`src/rtl/uart_rx.sv`:
```
// ---------------------------------------------------------------------------
// uart_rx
//   UART receiver for 8N1-style framing (DATA_BITS data bits, LSB first,
//   one stop bit). Runs on the same oversampled clock as the matching
//   transmitter: one bit period is OVERSAMPLING clk_in cycles.
//
// Parameters
//   OVERSAMPLING : clk_in cycles per bit (even, >= 4)
//   DATA_BITS    : data bits per frame (1..8)
//
// Ports
//   clk_in           : clock, baud rate * OVERSAMPLING
//   rst_in           : synchronous active-high reset
//   rx_serial_in     : asynchronous serial line, idle high
//   rx_data_out      : last good received word, LSB = first bit on the line
//   rx_valid_out     : one-cycle pulse, rx_data_out has just been updated
//   rx_frame_err_out : one-cycle pulse, stop bit was sampled low
//   rx_busy_out      : high whenever the receiver is not idle
// ---------------------------------------------------------------------------
module uart_rx #(
  parameter int OVERSAMPLING = 8,
  parameter int DATA_BITS    = 8
) (
  input  logic                 clk_in,
  input  logic                 rst_in,
  input  logic                 rx_serial_in,
  output logic [DATA_BITS-1:0] rx_data_out,
  output logic                 rx_valid_out,
  output logic                 rx_frame_err_out,
  output logic                 rx_busy_out
);

  localparam int HALF = OVERSAMPLING / 2;
  localparam int CW   = $clog2(OVERSAMPLING);
  localparam int IW   = (DATA_BITS > 1) ? $clog2(DATA_BITS) : 1;

  localparam logic [CW-1:0] HALF_M1  = CW'(HALF - 1);
  localparam logic [CW-1:0] OS_M1    = CW'(OVERSAMPLING - 1);
  localparam logic [IW-1:0] LAST_IDX = IW'(DATA_BITS - 1);

  typedef enum logic [2:0] {
    IDLE,
    START,
    DATA,
    STOP,
    WAIT_HIGH
  } state_e;

  state_e                 state_q, state_d;
  logic [CW-1:0]          cnt_q, cnt_d;
  logic [IW-1:0]          idx_q, idx_d;
  logic [DATA_BITS-1:0]   shift_q, shift_d;
  logic [DATA_BITS-1:0]   data_q, data_d;
  logic                   valid_q, valid_d;
  logic                   err_q, err_d;

  // Two-flop synchronizer; both stages idle high so reset never looks
  // like a start bit.
  logic                   sync1_q;
  logic                   rx_s;

  // -------------------------------------------------------------------------
  // State register
  // -------------------------------------------------------------------------
  always_ff @(posedge clk_in) begin
    if (rst_in) begin
      sync1_q <= 1'b1;
      rx_s    <= 1'b1;
      state_q <= IDLE;
      cnt_q   <= '0;
      idx_q   <= '0;
      shift_q <= '0;
      data_q  <= '0;
      valid_q <= 1'b0;
      err_q   <= 1'b0;
    end else begin
      sync1_q <= rx_serial_in;
      rx_s    <= sync1_q;
      state_q <= state_d;
      cnt_q   <= cnt_d;
      idx_q   <= idx_d;
      shift_q <= shift_d;
      data_q  <= data_d;
      valid_q <= valid_d;
      err_q   <= err_d;
    end
  end

  // -------------------------------------------------------------------------
  // Next-state logic
  // -------------------------------------------------------------------------
  always_comb begin
    state_d = state_q;
    cnt_d   = cnt_q;
    idx_d   = idx_q;
    shift_d = shift_q;
    data_d  = data_q;
    valid_d = 1'b0;
    err_d   = 1'b0;

    unique case (state_q)
      IDLE: begin
        if (!rx_s) begin
          state_d = START;
          cnt_d   = '0;
        end
      end

      START: begin
        // Half a bit in: a still-low line is a real start bit, anything
        // else was a glitch and is dropped silently.
        if (cnt_q == HALF_M1) begin
          cnt_d = '0;
          if (!rx_s) begin
            state_d = DATA;
            idx_d   = '0;
          end else begin
            state_d = IDLE;
          end
        end else begin
          cnt_d = cnt_q + CW'(1);
        end
      end

      DATA: begin
        // Aligned to the start-bit centre, so each full period lands on
        // the centre of the next data bit.
        if (cnt_q == OS_M1) begin
          cnt_d          = '0;
          shift_d[idx_q] = rx_s;
          if (idx_q == LAST_IDX) begin
            state_d = STOP;
          end else begin
            idx_d = idx_q + IW'(1);
          end
        end else begin
          cnt_d = cnt_q + CW'(1);
        end
      end

      STOP: begin
        // Leaving at the stop-bit centre lets a start bit follow the stop
        // bit immediately.
        if (cnt_q == OS_M1) begin
          cnt_d = '0;
          if (rx_s) begin
            data_d  = shift_q;
            valid_d = 1'b1;
            state_d = IDLE;
          end else begin
            err_d   = 1'b1;
            state_d = WAIT_HIGH;
          end
        end else begin
          cnt_d = cnt_q + CW'(1);
        end
      end

      WAIT_HIGH: begin
        // A held-low line (break) must not be mistaken for a new start.
        if (rx_s) begin
          state_d = IDLE;
        end
      end

      default: begin
        state_d = IDLE;
        cnt_d   = '0;
        idx_d   = '0;
      end
    endcase
  end

  // -------------------------------------------------------------------------
  // Outputs
  // -------------------------------------------------------------------------
  always_comb begin
    rx_busy_out      = (state_q != IDLE);
    rx_data_out      = data_q;
    rx_valid_out     = valid_q;
    rx_frame_err_out = err_q;
  end

endmodule

```
`config.mk`:
```
export PLATFORM = asap7
export DESIGN_NAME = uart_rx
export DESIGN_NICKNAME = d
export VERILOG_FILES = /design/src/rtl/uart_rx.sv
export SDC_FILE = /design/constraint.sdc
export NUM_CORES = 1
export LEC_CHECK = 0
export BUFFER_PORTS_ARGS = -buffer_cell BUFx2_ASAP7_75t_R
export CAP_MARGIN = 25
export CORE_MARGIN = 1
export CORE_UTILIZATION = 40
export CORNER = BC
export CTS_CLUSTER_DIAMETER = 20
export DETAILED_ROUTE_END_ITERATION = 7
export PLACE_DENSITY = 0.69
export SYNTH_ARGS = -nofsm -noshare
export SYNTH_HDL_FRONTEND = slang
export SYNTH_SLANG_ARGS = --single-unit
export TNS_END_PERCENT = 30
```
`constraint.sdc`:
```
# times in ps, capacitances in fF
create_clock -name clk_in -period 194 [get_ports clk_in]
set_input_delay 38.8 -clock clk_in [delete_from_list [all_inputs] [get_ports clk_in]]
set_output_delay 38.8 -clock clk_in [all_outputs]
set_load 2 [all_outputs]
```
# Yosys cells after proc, flatten, opt, wreduce, memory -nomap -nowiden
# Index checks and enable logic that the tools add are counted.
dict set report op_classes {
  add_sub_neg 2
  n_lt_le_gt_ge 2
  n_eq_ne 15
  n_mux 22
  bitwise 4
  n_reduce_logical 11
}
# op n
set ops {}
lappend ops {{$mux 3} 13}
lappend ops {{$ne 2x2->1 const B} 8}
lappend ops {{$pmux 3 s5} 1}
lappend ops {{$pmux 3 s4} 1}
lappend ops {{$eq 3x2->1 const B} 3}
lappend ops {{$eq 3x3->1 const B} 3}
lappend ops {{$pmux 3 s3} 1}
lappend ops {{$bwmux 8} 1}
lappend ops {{$add 3x1->3 const B} 2}
lappend ops {{$reduce_and 6->1} 1}
lappend ops {{$reduce_or 3->1} 2}
lappend ops {{$reduce_and 5->1} 1}
lappend ops {{$lt 3x4->1 const B} 1}
lappend ops {{$not 1->1} 4}
lappend ops {{$reduce_and 2->1} 2}
lappend ops {{$demux 1 s3} 1}
lappend ops {{$eq 3x1->1 const B} 1}
lappend ops {{$ge 3x1->1 const B} 1}
lappend ops {{$logic_not 3->1} 1}
lappend ops {{$mux 1} 3}
lappend ops {{$reduce_and 3->1} 1}
lappend ops {{$reduce_bool 3->1} 1}
lappend ops {{$mux 2} 1}
lappend ops {{$reduce_or 2->1} 1}
lappend ops {{$logic_and 1x1->1} 1}
dict set report totals {
  register_bits 29
  input_bits 3
  output_inout_bits 11
}

# Depth between registers and ports, before layout
# Gate-level depths: netlist of the first run.
dict set report logic_depth {
  depth_word 5
  ltp_mapped 7
  depth_no_buf 5
}

# Worst setup path before layout of the first run
# OpenSTA, ideal clock, no wires.
dict set report synth_path {
  path_kind {register to register}
  startpoint {reg state_q[1]}
  endpoint {reg shift_q[4]}
  setup_ps 15.1
  arrival_time_ps 161.5
  required_time_ps 178.9
  setup_slack_ps 17.5
  stages_incl_launch_ff 8
  n_path_buf 2
  cell_sequence {DFFHQNx1 > BUFx6f > INVx3 > AND3x2 > AND3x1 > BUFx2 > AND3x1 > OA21x2}
}
dict set report synth_between {
  elab_chain_cells 2
}
# element line_no
set synth_rtl {}
lappend synth_rtl {{start, declared} 49} ;# state_e state_q, state_d;
lappend synth_rtl {{start signal, assigned} 79} ;# state_q <= state_d;
lappend synth_rtl {{$eq 3x2->1} 101} ;# unique case (state_q)
lappend synth_rtl {{$reduce_and 2->1 (no source line)} n/a}
lappend synth_rtl {{end signal, assigned} 82} ;# shift_q <= shift_d;
lappend synth_rtl {{end, declared} 52} ;# logic [DATA_BITS-1:0] shift_q, shift_d;
# Every way passes these cells.
# A chain may end at the register's enable or synchronous reset.

# Worst setup path in the final report of the first run
dict set report layout_path {
  startpoint {reg state_q[1]}
  endpoint {out rx_busy_out}
}
dict set report layout_between {
  elab_chain_cells 1
}
# element line_no
set layout_rtl {}
lappend layout_rtl {{$reduce_bool 3->1} 178} ;# rx_busy_out = (state_q != IDLE);
lappend layout_rtl {{end, declared} 30} ;# output logic rx_busy_out
# Every way passes these cells.

==> results, run 1 <==
- The run finished with clean final reports.
- The worst register-to-register path begins at state_q[0]$_SDFFE_PP0P_.
- In this run the clock root is driven by a BUFx2.
- The transition time at the pin with the least slew margin is about 56 ps.
- The switching part of the total is between 20% and 30%.
- The die covers 88.2 um2.
- In this run the worst hold path is classified as input pin to flop.
- Detailed placement ended at an HPWL of 257 um.
- The via count of the first global-routing pass is 1,331.
- The total count of hold-check failures in the final report is 0.
- The mean instance size in the synthesized netlist is 0.131 um2.
- The clock network burns approximately 50% of the power.
- The number of buffers inserted during clock tree synthesis is 5.
- Registers take 8.46 um2.
- The worst register-to-register path has a setup slack of 15 ps.
- The initial utilization of the core area, before any placement, comes to 40.8%.
- The library cell used most frequently in the layout, excluding fill and tap cells, is DFFHQNx1.
- The register clock-pin slew on the reported worst setup and hold paths is 22 ps.
- The endpoint required time on the critical path is 155 ps.
- Across the VDD grid, the largest voltage drop is ~5000 uV.
- The internal power contribution is 0.411 mW.
- Summed over all cells, the static leakage comes to 17.2 nW.
- Using the TritonRoute via totals, the vias-per-cell ratio works out to 5.94.
- Setup violations remaining at the end of the flow were counted as 0.
- The worst register-to-register path ends at state_q[2]$_SDFFE_PP0P_.
- The number of buffers between clock root and the deepest sink is 2.
- For this design, the CTS-stage hold fixing added 0 buffers.
- In the final layout, the multi-input gates occupy 11.1 um2.
- The number of nets handed over by synthesis was 170.
- For this run the aggregate overflow at the end of global routing stands at 0.
- The kind of critical path is flop to output port.
- STA classifies the critical path endpoint as an output port.
- The number of fill cells in the layout is ~280.
- The routed layout has 1,456 vias.
- Dividing total power by cell area gives a power density of 20,000 nW/um2.
- The count of maximum capacitance violations is 0.
- Of all nets on the critical path, the largest fanout is 6.
- The detailed-route DRC error count is 0.
- The share of final-layout standard cells stronger than drive strength 1 is 37.2%.
- The clock skew after layout is 2.57 ps.
- The arrival time at the worst endpoint is about 150 ps.
- The count of TritonRoute iterations in the first routing pass is 2.
- For this run, the number of Yosys warnings is 1.
- The capturing element of the worst setup path is rx_busy_out.
- The iteration-0 DRC count of the detailed router is 66.
- The total core area is 53.5 um2.
- The number of nets in the layout is 193.
- The die span in y is 9.39 um.
- The netlist area before placement is 21.8 um2.
- Summing the sequential cell areas from Yosys gives 38.7% of the chip area.
- The final count of pins violating max slew is 0.
- Overall power consumption after layout is estimated at 0.515 mW.
- Summed over all failing endpoints, the final setup total negative slack is 0 ps.
- Of the available clock period, the critical path in the final layout requires 96.7%.
- The number of distinct library cells after synthesis is 31.
- TritonCTS built the clock tree.
- The worst reg-to-reg path cell count is 6.
- The total of flip-flops plus latches after synthesis is 29.
- The antenna cell count is 0.
- During placement, the flow inserted port buffers numbering 13.
- The clock latency on the worst-skew pair is 37 ps.
- The instance count of the mapped netlist is about 170.
- The most critical setup path has its startpoint at state_q[1]$_SDFFE_PP0P_.
- The initialized floorplan defines 27 standard-cell rows.
- Dividing the detail-routed wire length by the instance count gives 1.39 um.
- The number of placed I/O pins is 14.
- Summed over all nets, the switching power comes to 0.104 mW.
- Entering global routing, the biggest net connects 18 pins.
- The count of nets left with antenna violations once routing finished came out at 0.
- Headroom to the max-slew limit came out at between 80% and 90%.
- The combinational group share of total power is 5.9%.
- Leaving out fill and tap cells, the most frequent cells in the layout are DFFHQNx1 (29), INVx1 (22), BUFx2 (18).
- The H-tree was split into 2 levels.
- The final layout contains routed wiring with a total length of 341 um.
- Relative to the synthesized area, the layout overhead comes to 17.8%.
- For this run, the top clock speed supported by timing is 5330 MHz.
- The congestion estimate from routability-driven global placement came to 0.488.
- The part of the total power dissipated in sequential elements is between 40% and 50%.
- Global routing used 5.15% of the available tracks across all layers.
- From left edge to right edge, the die measures between 9 and 10 um.
- The number of clock sinks is 29.
- Setup repair after global routing left no endpoint under its margin.
- The worst setup path is launched from a flop.
- The worst path in the final design needs a cycle of 188 ps, including I/O delays and setup.
- The first-pass GRT wire length is ~580 um.
## worst max-delay path, stage by stage, from the launching register on
cell and delay, ps:
DFFHQNx1 50, BUFx3 22, AND3x1 19, INVx1 6, BUFx2 15
## layout make-up
type                    count  area share [%]
clock buffers               8            4.93
inverters                  23            4.02
multi-input cells         103            43.1
flip-flops and latches     29            32.9
well taps                  54            6.12
repair buffers             28            8.90
## cells in the mapped netlist, drive strengths merged
cell | n | area share (%)
AOI21 | 6 | 3.2
AOI22 | 1 | 0.67
OA21 | 5 | 2.3
OR4 | 3 | 1.5
AO32 | 3 | 1.6
AO21 | 8 | 3.2
AND4 | 2 | 0.93
AOI211 | 1 | 0.80
BUF | 12 | 5.7
DFFHQN | 29 | 39
OR3 | 9 | 3.7
AND3 | 9 | 3.7
NOR2 | 6 | 2.4
AND5 | 2 | 2.7
OA211 | 11 | 5.9
INV | 23 | 4.7
AO221 | 3 | 2.0
OAI21 | 1 | 0.53
OR5 | 1 | 0.53
XOR2 | 1 | 0.73
AOI221 | 3 | 2.8
OR2 | 1 | 0.40
NAND2 | 17 | 6.8
AND2 | 9 | 3.6
NOR3 | 1 | 0.73
## power by group through the flow
stage	Sequential (mW)	Combinational, mW	Clock, mW
6_report	0.227	0.0305	0.258
5_1_grt	0.227	0.0320	0.266
4_1_cts	0.228	0.0295	0.259
3_5_place_dp	0.237	0.0294	0
3_3_place_gp	0.237	0.0295	0
2_1_floorplan	0.236	0.0265	0
## cell families (layout without fill, tap and decap cells)
family | count (synthesis) | in the layout | share of synthesized area [%]
AND/OR/NAND/NOR | 60 | 60 | 27.0
XOR/XNOR | 1 | 1 | 0.734
flip-flops | 29 | 29 | 38.7
AO/OA/AOI/OAI | 42 | 42 | 23.0
buffers and inverters | 35 | 59 | 10.5
## state kept, by name, summed over array words and instances (netlist names)
register          flops
cnt_q                 3
rx_frame_err_out      1
rx_valid_out          1
state_q               3
sync1_q               1
rx_data_out           8
idx_q                 3
rx_s                  1
shift_q               8
## layer usage
layer  up-vias  GRT usage [%]  wire (um)
M1         622              -          -
M5           0           2.14         10
M7           -              0          0
M2         764           11.4        143
M6           0              0          0
M4          12           2.14         30
M3          58           9.54        157
## worst min-delay path by stage
stage | from | endpoint | cells after the start
finish | rx_serial_in | sync1_q$_SDFF_PP1_ | 2
global route | rx_serial_in | sync1_q$_SDFF_PP1_ | 2
CTS | rx_serial_in | sync1_q$_SDFF_PP1_ | 2
detailed placement | sync1_q$_SDFF_PP1_ | rx_s$_SDFF_PP1_ | 1
global placement | sync1_q$_SDFF_PP1_ | rx_s$_SDFF_PP1_ | 1
floorplan | sync1_q$_SDFF_PP1_ | rx_s$_SDFF_PP1_ | 1
## what timing repair did
action	CTS	global route
resized for setup	0	1
setup buffers	0	2
setup endpoints to repair	0	1
## stage by stage
step,hold WS [ps],area (um2),worst slack [ps],std cells,utilization (%)
after floorplan,30.4,21.8,17.5,167,-
after global placement,31.2,24.2,17.6,235,45.3
after detailed placement,31.1,24.2,15.8,235,45.3
after CTS,13.0,25.5,2.14,243,47.7
after global routing,11.2,25.7,0.557,245,48.0
final,13.3,25.7,6.40,245,48.0
No activity file was read; power rests on OpenSTA's default activity.
==> inputs of run 2 (changes only) <==
--- a/config.mk
+++ b/config.mk
@@ -13,6 +13,7 @@
 export CTS_CLUSTER_DIAMETER = 20
 export DETAILED_ROUTE_END_ITERATION = 7
 export PLACE_DENSITY = 0.69
+export REMOVE_ABC_BUFFERS = 1
 export SYNTH_ARGS = -nofsm -noshare
 export SYNTH_HDL_FRONTEND = slang
 export SYNTH_SLANG_ARGS = --single-unit
==> results, run 2 (synthesis results as in run 1) <==
- The total global routing overflow is 0 (unchanged).
- Setup repair after global routing left no endpoint under its margin.
- The placed wire-length estimate after detailed placement is 251 um (-2.4%).
- The final cell count without fillers is 244 (-0.41%).
- The part of the total power dissipated in sequential elements is 52.9% (+8.8 points).
- The timing-limited maximum frequency came to 5340 MHz (+0.26%).
- The number of placed cells counting well taps was 236 (+0.43%).
- The routed wirelength normalized by instance count is 1.35 um (-3.1%).
- The count of input and output buffers was 13 (unchanged).
- The number of buffers between clock root and the deepest sink was 2 (unchanged).
- The all-layer global routing usage is 5.18% (+0.025 points).
- The first-pass GRT wire length is 585 um (+1.4%).
- The final count of pins violating max slew is 0 (unchanged).
- The antenna cell count was 0 (unchanged).
- The routability congestion estimate from global placement is 0.482 (-1.3%).
- The transition time at the pin with the least slew margin came to 69.3 ps (+13.0 ps).
- STA classifies the critical path startpoint as a flop.
- The detailed-route DRC error count is 0 (unchanged).
- The setup-violating endpoint count in the final report is 0 (unchanged).
- The standard-cell row count is 27 (unchanged).
- The share of final-layout standard cells stronger than drive strength 1 was 37.4% (+0.20 points).
- The number of placed I/O pins is 14 (unchanged).
- CTS placed an instance of BUFx2 at the clock tree root.
- The count of TritonRoute iterations in the first routing pass was 4 (+2).
- The total core area was 53.5 um2 (unchanged).
- The overall routed net length came to 329 um (-3.5%).
- The number of levels the H-tree was split into is 2 (unchanged).
- The via count of the first global-routing pass was 1,371 (+3.0%).
- The static power due to leakage came to 16.6 nW (-3.6%).
- The post-detailed-route via-to-cell ratio came to 5.90 (-0.69%).
- The total count of hold-check failures in the final report is 0 (unchanged).
- The ratio of total power to cell area was 17,100 nW/um2 (-15%).
- The biggest fanout along the worst timing path is 14 (+8).
- The iteration-0 DRC count of the detailed router is 42 (-36%).
- The internal power contribution came to 0.333 mW (-19%).
- The number of buffers inserted during clock tree synthesis was 5 (unchanged).
- The switching part of the total was 22.7% (+2.5 points).
- The clock latency on the worst-skew pair is 36 ps (about the same).
- The post-placement cell area came to 24.3 um2 (+0.36%).
- The most frequent standard cell in the layout excluding fill and tap cells is DFFHQNx1.
- The final cell area excluding filler cells came to 25.2 um2 (-2.0%).
- The top cell types in the final layout, fill and taps aside, are DFFHQNx1 (28), INVx1 (22), BUFx2 (18).
- The final critical path time including I/O delays and setup is 187 ps (-0.488 ps).
- The arrival time at the worst endpoint is 148 ps (about the same).
- The worst setup path is captured at an output port.
- The starting utilization of the core area is 40.8% (unchanged).
- The register clock-pin slew on the reported worst setup and hold paths is 20 ps (-2 ps).
- The total power is 0.431 mW (-16%).
- The detailed-route via count is 1,440 (-1.1%).
- The width of the die is 9.39 um (unchanged).
- The worst hold path belongs to the class input pin to flop.
- The clock skew after layout is 2.29 ps (-0.275 ps).
- The part of the cycle the worst path needs came to 96.5% (-0.25 points).
- The largest voltage drop on the vdd net is 4270 uV (-14%).
- The number of clock sinks is 29 (unchanged).
- The tightest slew margin relative to the limit was 78.3% (-4.0 points).
- The combinational group share of total power came to 7.0% (+1.1 points).
- The flow ran to the end, and the final reports show no timing, DRC or antenna violations.
- The count of maximum capacitance violations came to 0 (unchanged).
- The net switching power is 0.0978 mW (-6.0%).
- The overall die area is 88.2 um2 (unchanged).
- The number of hold-repair buffers added at the cts stage is 0 (unchanged).
- The part of the total power dissipated in the clock network came to 40.1% (-9.9 points).
- The number of nets with antenna violations after routing is 0 (unchanged).
- TritonCTS built the clock tree.
- The number of nets in the layout is 192 (-0.52%).
- The largest net degree at the start of global routing came to 18 (unchanged).
- The die span in y is 9.39 um (unchanged).
- The kind of critical path is flop to output port.
- The endpoint required time on the critical path was 155 ps (about the same).
- The area growth from synthesis to layout is 15.4%.
-- run 2: changes by cell type in the layout (fill, tap and decap cells not counted) --
cell      before  now
DFFHQNx2       0    1
BUFx24         1    0
BUFx12         2    1
BUFx3         14   13
BUFx4f         1    3
DFFHQNx1      29   28
-- run 2: per-stage QoR --
| step | setup slack [ps] | TNS, ps | utilization (%) | hold WS, ps |
|---|---|---|---|---|
| after detailed placement | 15.2 | 0 | 45.5 | 30.8 |
| after global placement | 16.1 | 0 | 45.5 | 30.7 |
| final | 6.88 | 0 | 47.1 | 14.3 |
| after CTS | 2.94 | 0 | 47.0 | 13.5 |
| after global routing | 1.23 | 0 | 47.1 | 12.6 |
| after floorplan | -6.48 | -11.6 | - | 30.4 |
-- run 2: final cells by class --
| type | count | area (um2) |
|---|---|---|
| well taps | 54 | 1.57 |
| repair buffers | 27 | 2.20 |
| fillers | 254 | 28.3 |
| multi-input cells | 103 | 11.1 |
| clock buffers | 8 | 0.831 |
| flip-flops and latches | 29 | 8.47 |
| inverters | 23 | 1.04 |
-- run 2: critical path: stages, from the launching register on --
cell	delay [ps]
DFFHQNx1	46
BUFx4f	23
AND3x1	20
INVx1	6
BUFx2	15
-- run 2: path summary, 6_finish.rpt --
kind / from / endpoint / slack, ps / cells after the start
max: state_q[2]$_SDFFE_PP0P_ / rx_busy_out / 7 / 4
min: rx_serial_in / sync1_q$_SDFF_PP1_ / 14 / 2
max reg2reg: cnt_q[2]$_SDFFE_PP0P_ / state_q[2]$_SDFFE_PP0P_ / 14 / 4
min reg2reg: sync1_q$_SDFF_PP1_ / rx_s$_SDFF_PP1_ / 31 / 1
-- run 2: what timing repair did --
| item | in CTS | in global routing |
|---|---|---|
| setup buffers | 0 | 0 |
| setup endpoints to repair | 0 | 1 |
| resized for setup | 0 | 2 |
-- run 2: metal layers --
| layer | part of all wire (%) | track usage (%) | wire length, um |
|---|---|---|---|
| M5 | 2.1 | 1.75 | 7 |
| M3 | 48 | 10.0 | 157 |
| M6 | 0 | 0 | 0 |
| M7 | 0 | 0 | 0 |
| M2 | 41 | 11.2 | 134 |
| M4 | 8.8 | 2.24 | 29 |
-- run 2: power groups by stage --
stage / sequential [mW] / clock, mW / combinational (mW)
finish: 0.228 / 0.173 / 0.0302
global route: 0.228 / 0.181 / 0.0318
CTS: 0.228 / 0.175 / 0.0303
detailed placement: 0.237 / 0 / 0.0302
global placement: 0.237 / 0 / 0.0302
floorplan: 0.239 / 0 / 0.0176
